--- config.mk ---
export PLATFORM = ihp-sg13g2
export DESIGN_NAME = lock_fsm
export DESIGN_NICKNAME = d
export VERILOG_FILES = /design/src/rtl/lock_pkg.sv /design/src/rtl/lock_timer.sv /design/src/rtl/lock_fsm.sv
export SDC_FILE = /design/constraint.sdc
export NUM_CORES = 1
export LEC_CHECK = 0
export BUFFER_PORTS_ARGS = -buffer_cell sg13g2_buf_2
export CAP_MARGIN = 20
export CORE_MARGIN = 24
export CORE_UTILIZATION = 45
export CTS_CLUSTER_SIZE = 8
export DETAILED_ROUTE_END_ITERATION = 10
export PLACE_DENSITY = 0.67
export SLEW_MARGIN = 20
export SYNTH_ARGS = -nofsm -noshare
export SYNTH_HDL_FRONTEND = slang
export SYNTH_SLANG_ARGS = --single-unit
--- constraint.sdc ---
create_clock -name clk -period 1.7 [get_ports clk]
set_input_delay 0.255 -clock clk [delete_from_list [all_inputs] [get_ports clk]]
set_output_delay 0.255 -clock clk [all_outputs]
set_load 0.005 [all_outputs]
--- src/rtl/lock_pkg.sv ---
// Shared definitions for the lock controller: state encodings, field widths
// and the seconds-to-timer-load conversion used when sizing dwell times.
package lock_pkg;

   localparam int STATE_W = 3;
   localparam int CNT_W   = 4;
   localparam int TMR_W   = 32;

   localparam logic [STATE_W-1:0] LOCKED = 3'd0;
   localparam logic [STATE_W-1:0] CHECK  = 3'd1;
   localparam logic [STATE_W-1:0] OPEN   = 3'd2;
   localparam logic [STATE_W-1:0] FAIL   = 3'd3;
   localparam logic [STATE_W-1:0] ALARM  = 3'd4;

   // The timer exits on the cycle it reads zero, so a dwell of N cycles loads N-1.
   function automatic logic [TMR_W-1:0] dwell_load(input int freq, input int sec);
      return TMR_W'(freq * sec - 1);
   endfunction

endpackage

--- src/rtl/lock_timer.sv ---
// Shared 32-bit dwell down-counter: loads on request, counts to zero and
// holds there, flagging done while it reads zero.
module lock_timer
   import lock_pkg::*;
(
   input  logic             clk,
   input  logic             rst,
   input  logic             load,
   input  logic [TMR_W-1:0] load_val,
   output logic             done
);

   logic [TMR_W-1:0] count_q;

   always_ff @(posedge clk or posedge rst) begin
      if (rst) begin
         count_q <= '0;
      end else if (load) begin
         count_q <= load_val;
      end else if (count_q != '0) begin
         count_q <= count_q - TMR_W'(1);
      end
   end

   assign done = (count_q == '0);

endmodule

--- src/rtl/lock_fsm.sv ---
// Lock-control state machine behind the password comparator: opens on a
// match, flags wrong codes, and enters a timed alarm after MAX_FAIL misses.
module lock_fsm
   import lock_pkg::*;
#(
   parameter int CLK_FREQ  = 12_000_000,
   parameter int OPEN_SEC  = 3,
   parameter int FAIL_SEC  = 1,
   parameter int ALARM_SEC = 10,
   parameter int MAX_FAIL  = 3
) (
   input  logic               clk,
   input  logic               rst,
   input  logic               enter_trig,
   input  logic               com_result,
   output logic               unlock,
   output logic               err,
   output logic               alarm,
   output logic [CNT_W-1:0]   fail_cnt,
   output logic [STATE_W-1:0] state_o
);

   localparam logic [TMR_W-1:0] OPEN_LOAD  = dwell_load(CLK_FREQ, OPEN_SEC);
   localparam logic [TMR_W-1:0] FAIL_LOAD  = dwell_load(CLK_FREQ, FAIL_SEC);
   localparam logic [TMR_W-1:0] ALARM_LOAD = dwell_load(CLK_FREQ, ALARM_SEC);
   localparam logic [CNT_W:0]   MAX_FAIL_W = (CNT_W + 1)'(MAX_FAIL);

   logic [STATE_W-1:0] state_q, state_d;
   logic [CNT_W-1:0]   fail_q, fail_d;
   logic               unlock_q, err_q, alarm_q;
   logic               tmr_load, tmr_done;
   logic [TMR_W-1:0]   tmr_val;

   lock_timer u_timer (
      .clk      (clk),
      .rst      (rst),
      .load     (tmr_load),
      .load_val (tmr_val),
      .done     (tmr_done)
   );

   // CHECK always leaves for a timed state, so it is the only place the timer loads.
   assign tmr_load = (state_q == CHECK);

   always_comb begin
      state_d = state_q;
      fail_d  = fail_q;
      case (state_q)
         LOCKED: begin
            if (enter_trig) state_d = CHECK;
         end
         CHECK: begin
            if (com_result) begin
               state_d = OPEN;
               fail_d  = '0;
            end else if (({1'b0, fail_q} + 1'b1) >= MAX_FAIL_W) begin
               state_d = ALARM;
               fail_d  = MAX_FAIL_W[CNT_W-1:0];
            end else begin
               state_d = FAIL;
               fail_d  = fail_q + 1'b1;
            end
         end
         OPEN, FAIL: begin
            if (tmr_done) state_d = LOCKED;
         end
         ALARM: begin
            if (tmr_done) begin
               state_d = LOCKED;
               fail_d  = '0;
            end
         end
         default: state_d = LOCKED;
      endcase
   end

   always_comb begin
      case (state_d)
         FAIL:    tmr_val = FAIL_LOAD;
         ALARM:   tmr_val = ALARM_LOAD;
         default: tmr_val = OPEN_LOAD;
      endcase
   end

   // Indicators are decoded from the next state so they change on the same edge as the state.
   always_ff @(posedge clk or posedge rst) begin
      if (rst) begin
         state_q  <= LOCKED;
         fail_q   <= '0;
         unlock_q <= 1'b0;
         err_q    <= 1'b0;
         alarm_q  <= 1'b0;
      end else begin
         state_q  <= state_d;
         fail_q   <= fail_d;
         unlock_q <= (state_d == OPEN);
         err_q    <= (state_d == FAIL);
         alarm_q  <= (state_d == ALARM);
      end
   end

   assign unlock   = unlock_q;
   assign err      = err_q;
   assign alarm    = alarm_q;
   assign fail_cnt = fail_q;
   assign state_o  = state_q;

endmodule

# Word-level counts from Yosys, hierarchy flattened
# Cells that the tools add are included.
[word_totals] reg_bits=42 inputBits=4 output_inout_bits=10 wordCells=37
[classes] add_sub_neg=3 n_lt_le_gt_ge=1 n_eq_ne=8 mux=12 n_reduce_logical=7
[ops] cell="32-bit 2-to-1 mux" count=2
[ops] cell="27-bit case mux with 2 select lines" count=1
[ops] cell="32-bit logical NOT" count=1
[ops] cell="32-bit nonzero test" count=1
[ops] cell="32-bit by 1-bit subtractor with 32-bit output, second input constant" count=1
[ops] cell="3-bit by 2-bit equality test with 1-bit output, second input constant" count=4
[ops] cell="3-bit 2-to-1 mux" count=4
[ops] cell="4-bit 2-to-1 mux" count=3
[ops] cell="3-bit case mux with 3 select lines" count=1
[ops] cell="4-bit case mux with 2 select lines" count=1
[ops] cell="3-bit equality test, second input constant" count=2
[ops] cell="4-bit by 1-bit adder with 5-bit output, second input constant" count=1
[ops] cell="5-bit by 2-bit >= comparator with 1-bit output, second input constant" count=1
[ops] cell="4-bit by 1-bit adder with 4-bit output, second input constant" count=1
[ops] cell="2-bit nonzero test" count=2
[ops] cell="3-bit by 1-bit equality test with 1-bit output, second input constant" count=1
[ops] cell="3-bit logical NOT" count=1
[ops] cell="3-bit OR reduction" count=1
[ops] cell="2-bit inequality test, second input constant" count=1
[ops] cell="2-bit AND reduction" count=1

# Logic depth before layout (Yosys ltp)
# Gate-level depths: netlist of run 1.
[depth] ltp_word=8 mapped_depth=7 ltp_nobuf=5

# Cells and area by module
# Synthesis of run 1 repeated with hierarchy kept, for this count alone.
[unflattened] hier_cells=281 hier_area_um2=4330.5
[by_module_without_submodules] mod="lock_timer" n_inst=1 cells_each=225 area_each_um2=3535.8 seq_area_each_um2=1567.6
[by_module_without_submodules] mod="lock_fsm" n_inst=1 cells_each=56 area_each_um2=794.6 seq_area_each_um2=342.9

# Worst setup path after synthesis of run 1
# Ideal clock, no wire load.
[synth_path] path_kind="register to register" from="reg u_timer.count_q[14]" to="reg u_timer.count_q[24]" setup_ns=0.121 arrival_ns=1.255 required_ns=1.579 path_slack_ns=0.324 stages_incl_launch_ff=7 cell_sequence="dfrbpq_1 or4_1 or4_1 buf_2 nor4_2 nor3_1 or3_1"
[synth_between] elab_chain_cells=6 word_cells_on_any_way=11
[synth_lines] element="start, declared" line="lock_timer.sv:13" text="logic [TMR_W-1:0] count_q;"
[synth_lines] element="start signal, assigned" line="lock_timer.sv:19" text="count_q <= load_val;"
[synth_lines] element="start signal, assigned" line="lock_timer.sv:21" text="count_q <= count_q - TMR_W'(1);"
[synth_lines] element="32-bit logical NOT" line="lock_timer.sv:25" text="assign done = (count_q == '0);"
[synth_lines] element="3-bit 2-to-1 mux" line="lock_fsm.sv:65, lock_fsm.sv:68"
[synth_lines] element="3-bit case mux with 3 select lines" line="lock_fsm.sv:48" text="case (state_q)"
[synth_lines] element="3-bit equality test / 3-bit by 2-bit equality test with 1-bit output (equally long branches)" line="lock_fsm.sv:78" text="case (state_d)"
[synth_lines] element="27-bit case mux with 2 select lines" line="lock_fsm.sv:78"
[synth_lines] element="32-bit 2-to-1 mux" line="lock_timer.sv:18" text="end else if (load) begin"
# Parallel ways exist; a longest one is shown, timed or not. The select of a mux whose other input is x is not followed.
# A chain may end at the register's enable or synchronous reset.

# Worst setup path after layout of run 1
[layout_path] from="reg u_timer.count_q[13]" to="reg u_timer.count_q[1]"
[layout_between] elab_chain_cells=2
[layout_lines] element="32-bit nonzero test" line="lock_timer.sv:20" text="end else if (count_q != '0) begin"
[layout_lines] element="2-bit nonzero test (no source line)"
# No other way between the ends.

==> results of run 1 <==
## cell usage in the layout (no fill, tap or decap)
master / n
and2_1: 4
nor3_1: 13
a21oi_1: 12
inv_1: 8
nand3_1: 11
or2_1: 5
buf_2: 14
and3_1: 2
nor4_2: 3
nor2b_1: 4
nor2_1: 22
buf_1: 18
tielo: 2
mux2_1: 3
or4_1: 4
nand2b_1: 10
or3_1: 5
dfrbpq_1: 39
a221oi_1: 5
a22oi_1: 1
buf_4: 9
xor2_1: 2
a21o_1: 3
nor4_1: 11
o21ai_1: 24
nand2_1: 14
xnor2_1: 10
nand4_1: 5
and4_1: 1
## logic make-up after synthesis
kind of cell / share of synthesized area (%)
xor gates and xnor gates: 4.56
other: 0.190
AOI/OAI and AO/OA: 11.7
muxes: 1.42
and+or+nand+nor: 28.5
DFF: 50.0
buffers and inverters: 3.61
## critical path, cell delays in order (launching register included)
cell and delay, ns:
dfrbpq_1 0.24, or4_1 0.26, or4_1 0.30, nor4_2 0.27, buf_1 0.21, o21ai_1 0.08, nand3_1 0.05
## power groups by stage
| stage | clock (mW) | sequential (mW) | combinational, mW |
|---|---|---|---|
| after CTS | 0.411 | 1.18 | 0.0210 |
| after detailed placement | 0 | 1.19 | 0.0209 |
| after global routing | 0.448 | 1.18 | 0.0232 |
| after global placement | 0 | 1.19 | 0.0208 |
| final | 0.402 | 1.18 | 0.0208 |
| after floorplan | 0 | 1.19 | 0.0109 |
## Yosys cell counts (all sizes together) (5+ instances only)
cell / number
a21oi: 12
a221oi: 5
buf: 11
dfrbpq: 39
inv: 7
nand2: 14
nand2b: 10
nand3: 11
nand4: 5
nor2: 22
nor3: 13
nor4: 14
o21ai: 24
or2: 5
or3: 5
xnor2: 10
## registers in the layout (all words and copies together) (netlist names)
name / count
fail_cnt: 2
state_o: 2
u_timer.count_q: 32
alarm: 1
unlock: 1
err: 1
## layer usage
metal | GRT usage, % | wire, um | up-vias
Metal5 | 0 | 0 | -
Metal1 | - | - | 920
Metal4 | 0.0707 | 182 | 0
Metal3 | 8.25 | 3170 | 32
Metal2 | 12.3 | 3390 | 831
## final cells by class
type	count	area [um^2]
repair buffers	32	258
inverters	7	38.1
clock buffers	9	131
clock inverters	1	5.44
flip-flops and latches	39	1910
multi-input cells	174	1770
tie cells	2	14.5
fillers	455	3850
## metrics by stage
stage | hold WS (ns) | worst slack [ns] | util, % | instance area, um^2 | instances
2_1_floorplan | 0.268 | 0.324 | - | 3830 | 233
3_3_place_gp | 0.300 | 0.199 | 50.0 | 3990 | 254
3_5_place_dp | 0.307 | 0.208 | 50.0 | 3990 | 254
4_1_cts | 0.224 | 0.187 | 51.7 | 4120 | 264
5_1_grt | 0.222 | 0.0607 | 51.7 | 4120 | 264
6_report | 0.233 | 0.171 | 51.7 | 4120 | 264
## worst max path at each step
stage / endpoint / cells past startpoint
2_1_floorplan: u_timer.count_q[24]$_DFFE_PP0P_ / 6
3_3_place_gp: u_timer.count_q[1]$_DFFE_PP0P_ / 6
3_5_place_dp: u_timer.count_q[1]$_DFFE_PP0P_ / 6
4_1_cts: u_timer.count_q[1]$_DFFE_PP0P_ / 6
5_1_grt: u_timer.count_q[1]$_DFFE_PP0P_ / 6
6_report: u_timer.count_q[1]$_DFFE_PP0P_ / 6
==> summary.md, run 1 <==
| Metric | Value |
|---|---|
| Die Ht | 140 um |
| Total Power | 1.60 mW |
| CTS tree | built |
| Slew Limit Fails | 0 |
| Initial antenna violation count | 0 |
| CP Capture Type | flip-flop |
| Final setup vio count | 0 |
| R2r endpoint | u_timer.count_q[1]$_DFFE_PP0P_ |
| Clk sinks | 39 |
| Tap Cells | 0 |
| Port bufs | 11 |
| Mapped Area | 3820 um^2 |
| Final worst-path cycle share | 89.9% |
| Share of cells above drive strength 1 | 9.85% |
| Worst rel slew slack | 88.1% |
| Switching fraction of total power | 13.8% |
| Fin. Hold Viols | 0 |
| Critical Path RT | 1.81 ns |
| Full die area | 19,600 um^2 |
| Drt pass-1 iters | 4 |
| Initial drt markers | 106 |
| DPL Wire Length | 5080 um |
| Layout area overhead | 7.88% |
| Sum Neg Setup Slack | 0 ns |
| Number of hold buffers added after CTS | 0 |
| WS Path Type | reg2reg |
| CP startpoint | u_timer.count_q[13]$_DFFE_PP0P_ |
| Total CTS buffers | 9 |
| Hold Path Origin | com_result |
| DRC Markers | 0 |
| Reg-to-reg critical path startpoint | u_timer.count_q[13]$_DFFE_PP0P_ |
| Total gr overflow | 0 |
| Worst skew pair latency | 0.23 ns |
| Max-fanout violation count | 0 |
| First-pass GRT wire length | 11,100 um |
| Detailed Route WL | 6740 um |
| Peak supply drop | 5.50 mV |
| ANT nets after route | 0 |
| Synth area leaders | dfrbpq_1 50%, o21ai_1 5.7%, nor2_1 4.2% |
| Worst-Margin Slew | 0.298 ns |
| Sequential area share after synthesis | 50.0% |
| Total GRT Usage | 5.05% |
| Pin count of the biggest net entering global routing | 9 |
| R2R Setup Slk | 0.17 ns |
| Comb power frac | 1.3% |
| Top Ports | 14 |
| Post-synth top area share | 50.0% |
| Unique masters post-synth | 29 |
| Leak | 258 nW |
| Final Wtd Congestion | 0.468 |
| Seq cells post-synth | 39 |
| Min Clock Period, post-route | 1.53 ns |
| Vias in the first global route | 1,853 |
| CTS resizes | 0 |
| Final nets | 269 |
| Reg clk slew, reported paths | 0.04 ns |
| Sequential share of power | 73.6% |
| Syn_area_per_cell | 16.5 um^2 |
| Worst hold path type | in2reg |
| Main synth FF type | dfrbpq_1 |
| Clk pwr share | 25.1% |
| Power Internal | 1.38 mW |
| Power density cells | 388 nW/um^2 |
| Via count | 1,783 |
| Core box area | 7970 um^2 |
| DR vias/cell | 6.75 |
| Unrepaired setup endpoints after global routing | no |
| Initial Util | 47.9% |
| Htree depth | 3 |
| Cell count after synthesis | 232 |
| Arr. time, crit path | 1.64 ns |
| Outcome | completed |
| Hold Path Stages | 2 |
| Post-DR wirelength/cell | 25.5 um |
| Antenna Cells | 0 |
| Clock Skew | 0.00666 ns |
| Fmax achieved | 654 MHz |
| Row cnt | 23 |
| Hold worst-path end | u_timer.count_q[17]$_DFFE_PP0P_ |
| Max Cap Viol | 0 |
| Post-CTS Setup Bufs | 0 |
| Yosys Warn Count | 1 |
| Root Driver | buf_4 |
| Crit start category | flip-flop |
| Max clock buf depth | 2 |
| Die width | 140 um |
| Largest fanout on the critical path | 7 |
| Psw | 0.221 mW |
| Reg2reg path depth | 6 |
| Cell accounting for the most synthesized area | dfrbpq_1 |
Note: power is estimated with default switching activity, not from simulation.
==> run 2: changes to the inputs <==
GPL_TIMING_DRIVEN = 0   (was unset)
SETUP_SLACK_MARGIN = 0.3   (was unset)
==> run 2 against run 1 <==
Clock skew grew 0.0013 ns. Total power grew 0.41%. Design area grew 8.8%. First-iteration DRC count shrank 15%. Register-to-register slack gained 0.13 ns. Count of clock-buffer cells in the layout is the same. Worst setup slack gained 0.13 ns. Largest power group unchanged.
==> summary.md, run 2 (synthesized netlist as in run 1, its figures left out) <==
| Metric | Value |
|---|---|
| Outcome | completed |
| Fin. Hold Viols | 0 (unchanged) |
| Fmax achieved | 714 MHz (+9.2%) |
| Initial antenna violation count | 0 (unchanged) |
| Unrepaired setup endpoints after global routing | yes |
| Fin area | 4480 um^2 (+8.8%) |
| Port bufs | 11 (unchanged) |
| WS Path Type | reg2reg |
| Pin count of the biggest net entering global routing | 9 (unchanged) |
| Setup ws final | 0.299 ns (+0.128 ns) |
| CTS tree | built |
| Most frequent cells in the layout | 31 x buf_1, 30 x dfrbpq_1, 24 x o21ai_1 |
| ANT nets after route | 0 (unchanged) |
| Switching fraction of total power | 14.1% (+0.26 points) |
| Placement Setup Slack | -0.0672 ns (-0.275 ns) |
| Sum Neg Setup Slack | 0 ns (unchanged) |
| Final Wtd Congestion | 0.470 (+0.32%) |
| Post-DR wirelength/cell | 25.6 um (+0.32%) |
| Post-route core utilization | 56.2% (+4.5 points) |
| Die width | 140 um (unchanged) |
| Root Driver | buf_4 |
| Power Internal | 1.38 mW (+0.11%) |
| Total gr overflow | 0 (unchanged) |
| Drt pass-1 iters | 4 (unchanged) |
| Max clock buf depth | 2 (unchanged) |
| Peak supply drop | 2.36 mV (-57%) |
| Psw | 0.226 mW (+2.3%) |
| Leak | 236 nW (-8.2%) |
| Max-fanout violation count | 0 (unchanged) |
| Worst-Margin Slew | 0.316 ns (+0.0179 ns) |
| Via count | 1,875 (+5.2%) |
| Dpl cell area | 4030 um^2 (+1.1%) |
| Arr. time, crit path | 1.51 ns (-0.13 ns) |
| Initial drt markers | 90 (-15%) |
| Largest fanout on the critical path | 7 (unchanged) |
| Top reg by flops | u_timer.count_q |
| Min Clock Period, post-route | 1.40 ns (-0.128 ns) |
| Share of cells above drive strength 1 | 19.7% (+9.8 points) |
| Crit start category | flip-flop |
| Worst path cell trace | nor4_2 > buf_1 > buf_2 > and3_1 > buf_8 > nand2_1 > nor3_1 > mux2_1 |
| Full die area | 19,600 um^2 (unchanged) |
| Power density cells | 358 nW/um^2 (-7.7%) |
| DR vias/cell | 6.47 (-4.3%) |
| Antenna Cells | 0 (unchanged) |
| Sequential share of power | 73.4% (-0.2 points) |
| Clk sinks | 39 (unchanged) |
| Most common cell after layout, fill and taps aside | buf_1 |
| Worst rel slew slack | 87.4% (-0.71 points) |
| Slowest Stage Delay on Critical Path | 0.20 ns (-0.10 ns) |
| Top Ports | 14 (unchanged) |
| Total GRT Usage | 5.17% (+0.12 points) |
| Core box area | 7970 um^2 (unchanged) |
| Total CTS buffers | 9 (unchanged) |
| Htree depth | 3 (unchanged) |
| Final setup vio count | 0 (unchanged) |
| Clk pwr share | 25.3% (+0.2 points) |
| Layout area overhead | 17.3% |
| Slew Limit Fails | 0 (unchanged) |
| Slowest cell on the critical path | dfrbpq_2 |
| Row cnt | 23 (unchanged) |
| Initial Util | 47.9% (unchanged) |
| Final worst-path cycle share | 82.4% (-7.5 points) |
| DRC Markers | 0 (unchanged) |
| DPL Wire Length | 5150 um (+1.5%) |
| Die Ht | 140 um (unchanged) |
| Detailed Route WL | 7420 um (+10%) |
| Reg clk slew, reported paths | 0.05 ns (about the same) |
| Worst hold path type | in2reg |
| Comb power frac | 1.4% (about the same) |
| Max Cap Viol | 0 (unchanged) |
| Largest register FFs | 32 (unchanged) |
| CP Capture Type | flip-flop |
| Worst skew pair latency | 0.23 ns (about the same) |
| Vias in the first global route | 1,888 (+1.9%) |
| Tap Cells | 0 (unchanged) |
| Critical Path RT | 1.81 ns (about the same) |
| Clock Skew | 0.00798 ns (+0.00132 ns) |
| First-pass GRT wire length | 11,400 um (+3.2%) |
| Final nets | 295 (+9.7%) |
==> run 2: cell count changes in the layout (fill, tap and decap cells not counted), sizes merged <==
cell,delta
buf,+26
==> run 2: timing repair <==
action                     CTS  global route
setup buffers                5            17
hold buffers                 0             0
setup endpoints to repair   38            31
pin swaps                    4            11
resized for setup           10            23
==> run 2: path summary, 6_finish.rpt <==
check	slack [ns]	cells after the start	to	start
min reg2reg	0.30	2	u_timer.count_q[31]$_DFFE_PP0P_	u_timer.count_q[31]$_DFFE_PP0P_
min	0.24	2	u_timer.count_q[17]$_DFFE_PP0P_	com_result
min in group asynchronous	0.37	3	u_timer.count_q[31]$_DFFE_PP0P_	rst
max in group asynchronous	0.67	6	u_timer.count_q[10]$_DFFE_PP0P_	rst
max reg2reg	0.30	8	u_timer.count_q[18]$_DFFE_PP0P_	u_timer.count_q[3]$_DFFE_PP0P_
max	0.30	8	u_timer.count_q[18]$_DFFE_PP0P_	u_timer.count_q[3]$_DFFE_PP0P_
==> run 2: through the flow <==
stage               instances  total power, mW  hold WS (ns)
finish                    290             1.61         0.241
global route              290             1.66         0.252
CTS                       273             1.62         0.234
detailed placement        258             1.21         0.297
global placement          244             1.21         0.293
floorplan                 233             1.20         0.268
==> run 2: layout make-up <==
class                   count  area (um^2)
plain buffers              11          116
clock buffers               9          131
clock inverters             1         5.44
fillers                   454         3490
inverters                   7         38.1
multi-input cells         174         1840
flip-flops and latches     39         1930
tie cells                   2         14.5
repair buffers             47          414
==> run 2: routing by layer <==
metal	global-route usage (%)	vias up	wire [um]
Metal2	12.7	846	3820
Metal4	0	0	292
Metal5	0	-	0
Metal3	8.41	55	3310
Metal1	-	974	-
==> run 2: critical path: cells and delay by family, from the launching register on <==
family | cells | cell delay, ns
buffers and inverters | 3 | 0.28
multiplexers | 1 | 0.19
flip-flops | 1 | 0.20
AND/OR/NAND/NOR | 4 | 0.63
==> run 2: power by group through the flow <==
stage	Clock [mW]	Sequential, mW	Combinational, mW
2_1_floorplan	0	1.19	0.0109
3_3_place_gp	0	1.19	0.0179
3_5_place_dp	0	1.19	0.0223
4_1_cts	0.416	1.18	0.0225
5_1_grt	0.456	1.18	0.0251
6_report	0.406	1.18	0.0222
==> run 3: changes to the inputs <==
ABC_AREA = 1   (was unset)
PLACE_DENSITY = 0.7   (was 0.67)
clock period = 1.2 ns   (was 1.7 ns; I/O delays follow)
==> run 3 against run 2 <==
The flow now finishes with violations (setup timing). Sequential power up 110%. Worst hold slack worse by 0.0043 ns. Register-to-register slack worse by 1.4 ns. Routed wire length down 6.6%. Critical path depth up 18. Design area up 1.1%. Sequential cell count unchanged. Fmax down 40%. Clock power up 61%. Sequential share of layout area down 0.76 points.
==> summary.md, run 3 <==
| Metric | Value |
|---|---|
| Outcome | complete, but fails checks |
| Failing checks | setup timing |
| Total GRT Usage | 5.34% (+0.18 points) |
| Core box area | 7340 um^2 (-7.9%) |
| Delay-heaviest family, CP | buffers and inverters |
| Routed Metal4 length | 161 um (-45%) |
| Min Clock Period, post-route | 2.32 ns (+0.916 ns) |
| Full die area | 18,700 um^2 (-5.0%) |
| Reg clk slew, reported paths | 0.04 ns (about the same) |
| Worst-Margin Slew | 0.298 ns (-0.0181 ns) |
| Detailed Route WL | 6930 um (-6.6%) |
| Initial drt markers | 102 (+13%) |
| Worst path most repeated cell | buf_1 |
| Post-synth top area share | 54.1% (+4.1 points) |
| Top reg by flops | u_timer.count_q |
| Synth top cells by count | 39 x dfrbpq_1, 34 x a21oi_1, 32 x inv_1, 31 x nand2_1, 18 x nor2_1 |
| CP Capture Type | flip-flop |
| Compound-Gate Fraction of Synth Area | 12.7% (+0.96 points) |
| Row cnt | 22 (-4.3%) |
| Htree depth | 3 (unchanged) |
| ANT nets after route | 0 (unchanged) |
| Fin. Hold Viols | 0 (unchanged) |
| Layout area overhead | 28.4% |
| Root Driver | buf_4 |
| Reg-to-reg critical path startpoint | u_timer.count_q[0]$_DFFE_PP0P_ |
| Fin cells | 309 (+6.6%) |
| Top Ports | 14 (unchanged) |
| Final worst-path cycle share | 193% (+110 points) |
| Fin area | 4530 um^2 (+1.1%) |
| Multi-input gate area | 1490 um^2 (-19%) |
| Largest fanout on the critical path | 2 (-5) |
| Vias in the first global route | 1,814 (-3.9%) |
| Worst rel slew slack | 88.1% (+0.72 points) |
| Reg2reg path depth | 26 (+18) |
| Mapped Area | 3530 um^2 (-7.5%) |
| Hold Path Origin | com_result |
| Dpl cell area | 3730 um^2 (-7.5%) |
| Metal2 WL | 3730 um (-2.4%) |
| Max-fanout violation count | 0 (unchanged) |
| Critical Path RT | 1.31 ns (-0.50 ns) |
| Unrepaired setup endpoints after global routing | yes |
| Pin count of the biggest net entering global routing | 9 (unchanged) |
| Hold Path Stages | 4 (+2) |
| Clk sinks | 39 (unchanged) |
| Total CTS buffers | 9 (unchanged) |
| Slowest Stage Delay on Critical Path | 0.19 ns (about the same) |
| Worst hold path type | in2reg |
| Seq cells post-synth | 39 (unchanged) |
| Simple-gate share of the synthesized area | 21.6% (-6.9 points) |
| Slew Limit Fails | 0 (unchanged) |
| Syn_area_per_cell | 15.6 um^2 (-5.1%) |
| Largest register FFs | 32 (unchanged) |
| Count leader, synth | dfrbpq_1 |
| Final Wtd Congestion | 0.478 (+1.8%) |
| Setup ws final | -1.12 ns (-1.42 ns) |
| Sequential area share after synthesis | 54.1% (+4.1 points) |
| Final nets | 308 (+4.4%) |
| Total gr overflow | 0 (unchanged) |
| DPL Wire Length | 4060 um (-21%) |
| Cell count after synthesis | 226 (-2.6%) |
| R2r endpoint | u_timer.count_q[6]$_DFFE_PP0P_ |
| R2R Setup Slk | -1.12 ns (-1.42 ns) |
| Final setup vio count | 39 (+39) |
| Fmax achieved | 432 MHz (-40%) |
| Main synth FF type | dfrbpq_1 |
| Xor/xnor share of the synthesized area | 3.70% (-0.86 points) |
| Most common cell after layout, fill and taps aside | buf_1 |
| Routed wl Metal3 | 3040 um (-8.1%) |
| Main combinational cell family by area after synthesis | simple AND/OR/NAND/NOR gates |
| Placed insts | 248 (-3.9%) |
| Most frequent cells in the layout | 52 x buf_1, 37 x dfrbpq_1, 30 x inv_1 |
| Die width | 137 um (-2.5%) |
| Clock Skew | 0.00909 ns (+0.00111 ns) |
| Max clock buf depth | 2 (unchanged) |
| DRC Markers | 0 (unchanged) |
| Tap Cells | 0 (unchanged) |
| Antenna Cells | 0 (unchanged) |
| Power density cells | 882 nW/um^2 (+150%) |
| Post-route core utilization | 61.7% (+5.5 points) |
| Mux cell area share after synthesis | 0% (-1.4 points) |
| Via count | 1,808 (-3.6%) |
| Max Cap Viol | 0 (unchanged) |
| Post-DR wirelength/cell | 22.4 um (-12%) |
| Initial Util | 48.1% (+0.16 points) |
| CTS tree | built |
| FF+latch area | 1910 um^2 (-0.66%) |
| WS Path Type | reg2reg |
| Layout fillers | 373 (-18%) |
| Die Ht | 137 um (-2.5%) |
| Crit start category | flip-flop |
| Share of cells above drive strength 1 | 25.6% (+5.9 points) |
| Unique masters post-synth | 25 (-14%) |
| Port bufs | 11 (unchanged) |
| Cell accounting for the most synthesized area | dfrbpq_1 |
| Initial antenna violation count | 0 (unchanged) |
| Hold worst-path end | u_timer.count_q[10]$_DFFE_PP0P_ |
| Leak | 206 nW (-13%) |
| First-pass GRT wire length | 10,800 um (-5.2%) |
| Peak supply drop | 5.01 mV (+110%) |
| Arr. time, crit path | 2.42 ns (+0.91 ns) |
| Drt pass-1 iters | 4 (unchanged) |
| Buffers and inverters on the worst path | 21 (+18) |
| Slowest cell on the critical path | dfrbpq_2 |
| Placement Setup Slack | -1.41 ns (-1.34 ns) |
| DR vias/cell | 5.85 (-9.5%) |
| Worst skew pair latency | 0.23 ns (about the same) |
| Yosys Warn Count | 1 (unchanged) |
| Synth area leaders | dfrbpq_1 54%, a21oi_1 8.7%, nand2_1 6.4% |
run 3: kinds of logic after synthesis:
kind of cell,count (synthesis)
and+or+nand+nor,88
AOI/OAI and AO/OA,49
buffers and inverters,40
DFF,39
xor gates and xnor gates,9
other,1
run 3: power by group:
group          switching, mW  total, mW  internal (mW)
Clock                  0.318      0.652          0.334
Sequential             0.166       2.44           2.27
Combinational          0.466      0.907          0.441
Total                  0.950       4.00           3.05
run 3: worst register-to-register path, delay by kind of cell, from the launching register on:
family | cells | stage delay, ns
DFF | 1 | 0.19
AOI/OAI and AO/OA | 2 | 0.18
and+or+nand+nor | 3 | 0.36
buffers and inverters | 21 | 1.46
run 3: cell type report:
class / instances / share of cell area (%)
Clock inverter: 1 / 0.120
Clock buffer: 15 / 3.84
Timing Repair Buffer: 66 / 14.6
Buffer: 8 / 2.16
Tie cell: 2 / 0.320
Sequential cell: 39 / 42.2
Multi-Input combinational cell: 146 / 32.8
Inverter: 32 / 3.96
run 3: worst max path at each step:
stage,from,end,slack (ns),cells after the start
2_1_floorplan,u_timer.count_q[0]$_DFFE_PP0P_,u_timer.count_q[1]$_DFFE_PP0P_,-0.72,12
3_3_place_gp,u_timer.count_q[0]$_DFFE_PP0P_,u_timer.count_q[1]$_DFFE_PP0P_,-1.17,12
3_5_place_dp,u_timer.count_q[0]$_DFFE_PP0P_,u_timer.count_q[2]$_DFFE_PP0P_,-1.41,13
4_1_cts,u_timer.count_q[1]$_DFFE_PP0P_,u_timer.count_q[6]$_DFFE_PP0P_,-0.83,26
5_1_grt,u_timer.count_q[0]$_DFFE_PP0P_,u_timer.count_q[6]$_DFFE_PP0P_,-1.24,26
6_report,u_timer.count_q[0]$_DFFE_PP0P_,u_timer.count_q[6]$_DFFE_PP0P_,-1.12,26
run 3: timing repair:
item / 4_1_cts / 5_1_grt
endpoints found under the setup margin: 39 / 39
setup buffers: 38 / 7
gates resized for setup: 37 / 16
hold buffers: 0 / 0
pin swaps: 14 / 16
run 3: stage by stage:
stage               hold WS, ns  power (mW)  setup TNS [ns]
floorplan                 0.255        2.98          -25.39
global placement          0.272        3.17          -41.84
detailed placement        0.276        3.20          -45.81
CTS                       0.225        3.95          -26.56
global route              0.241        4.20          -36.10
finish                    0.237        4.00          -27.02
run 3: layer usage:
layer,track usage (%),vias to the layer above,part of all wire (%)
Metal5,0,-,0
Metal3,8.40,41,44
Metal1,-,928,-
Metal2,13.6,839,54
Metal4,0,0,2.3
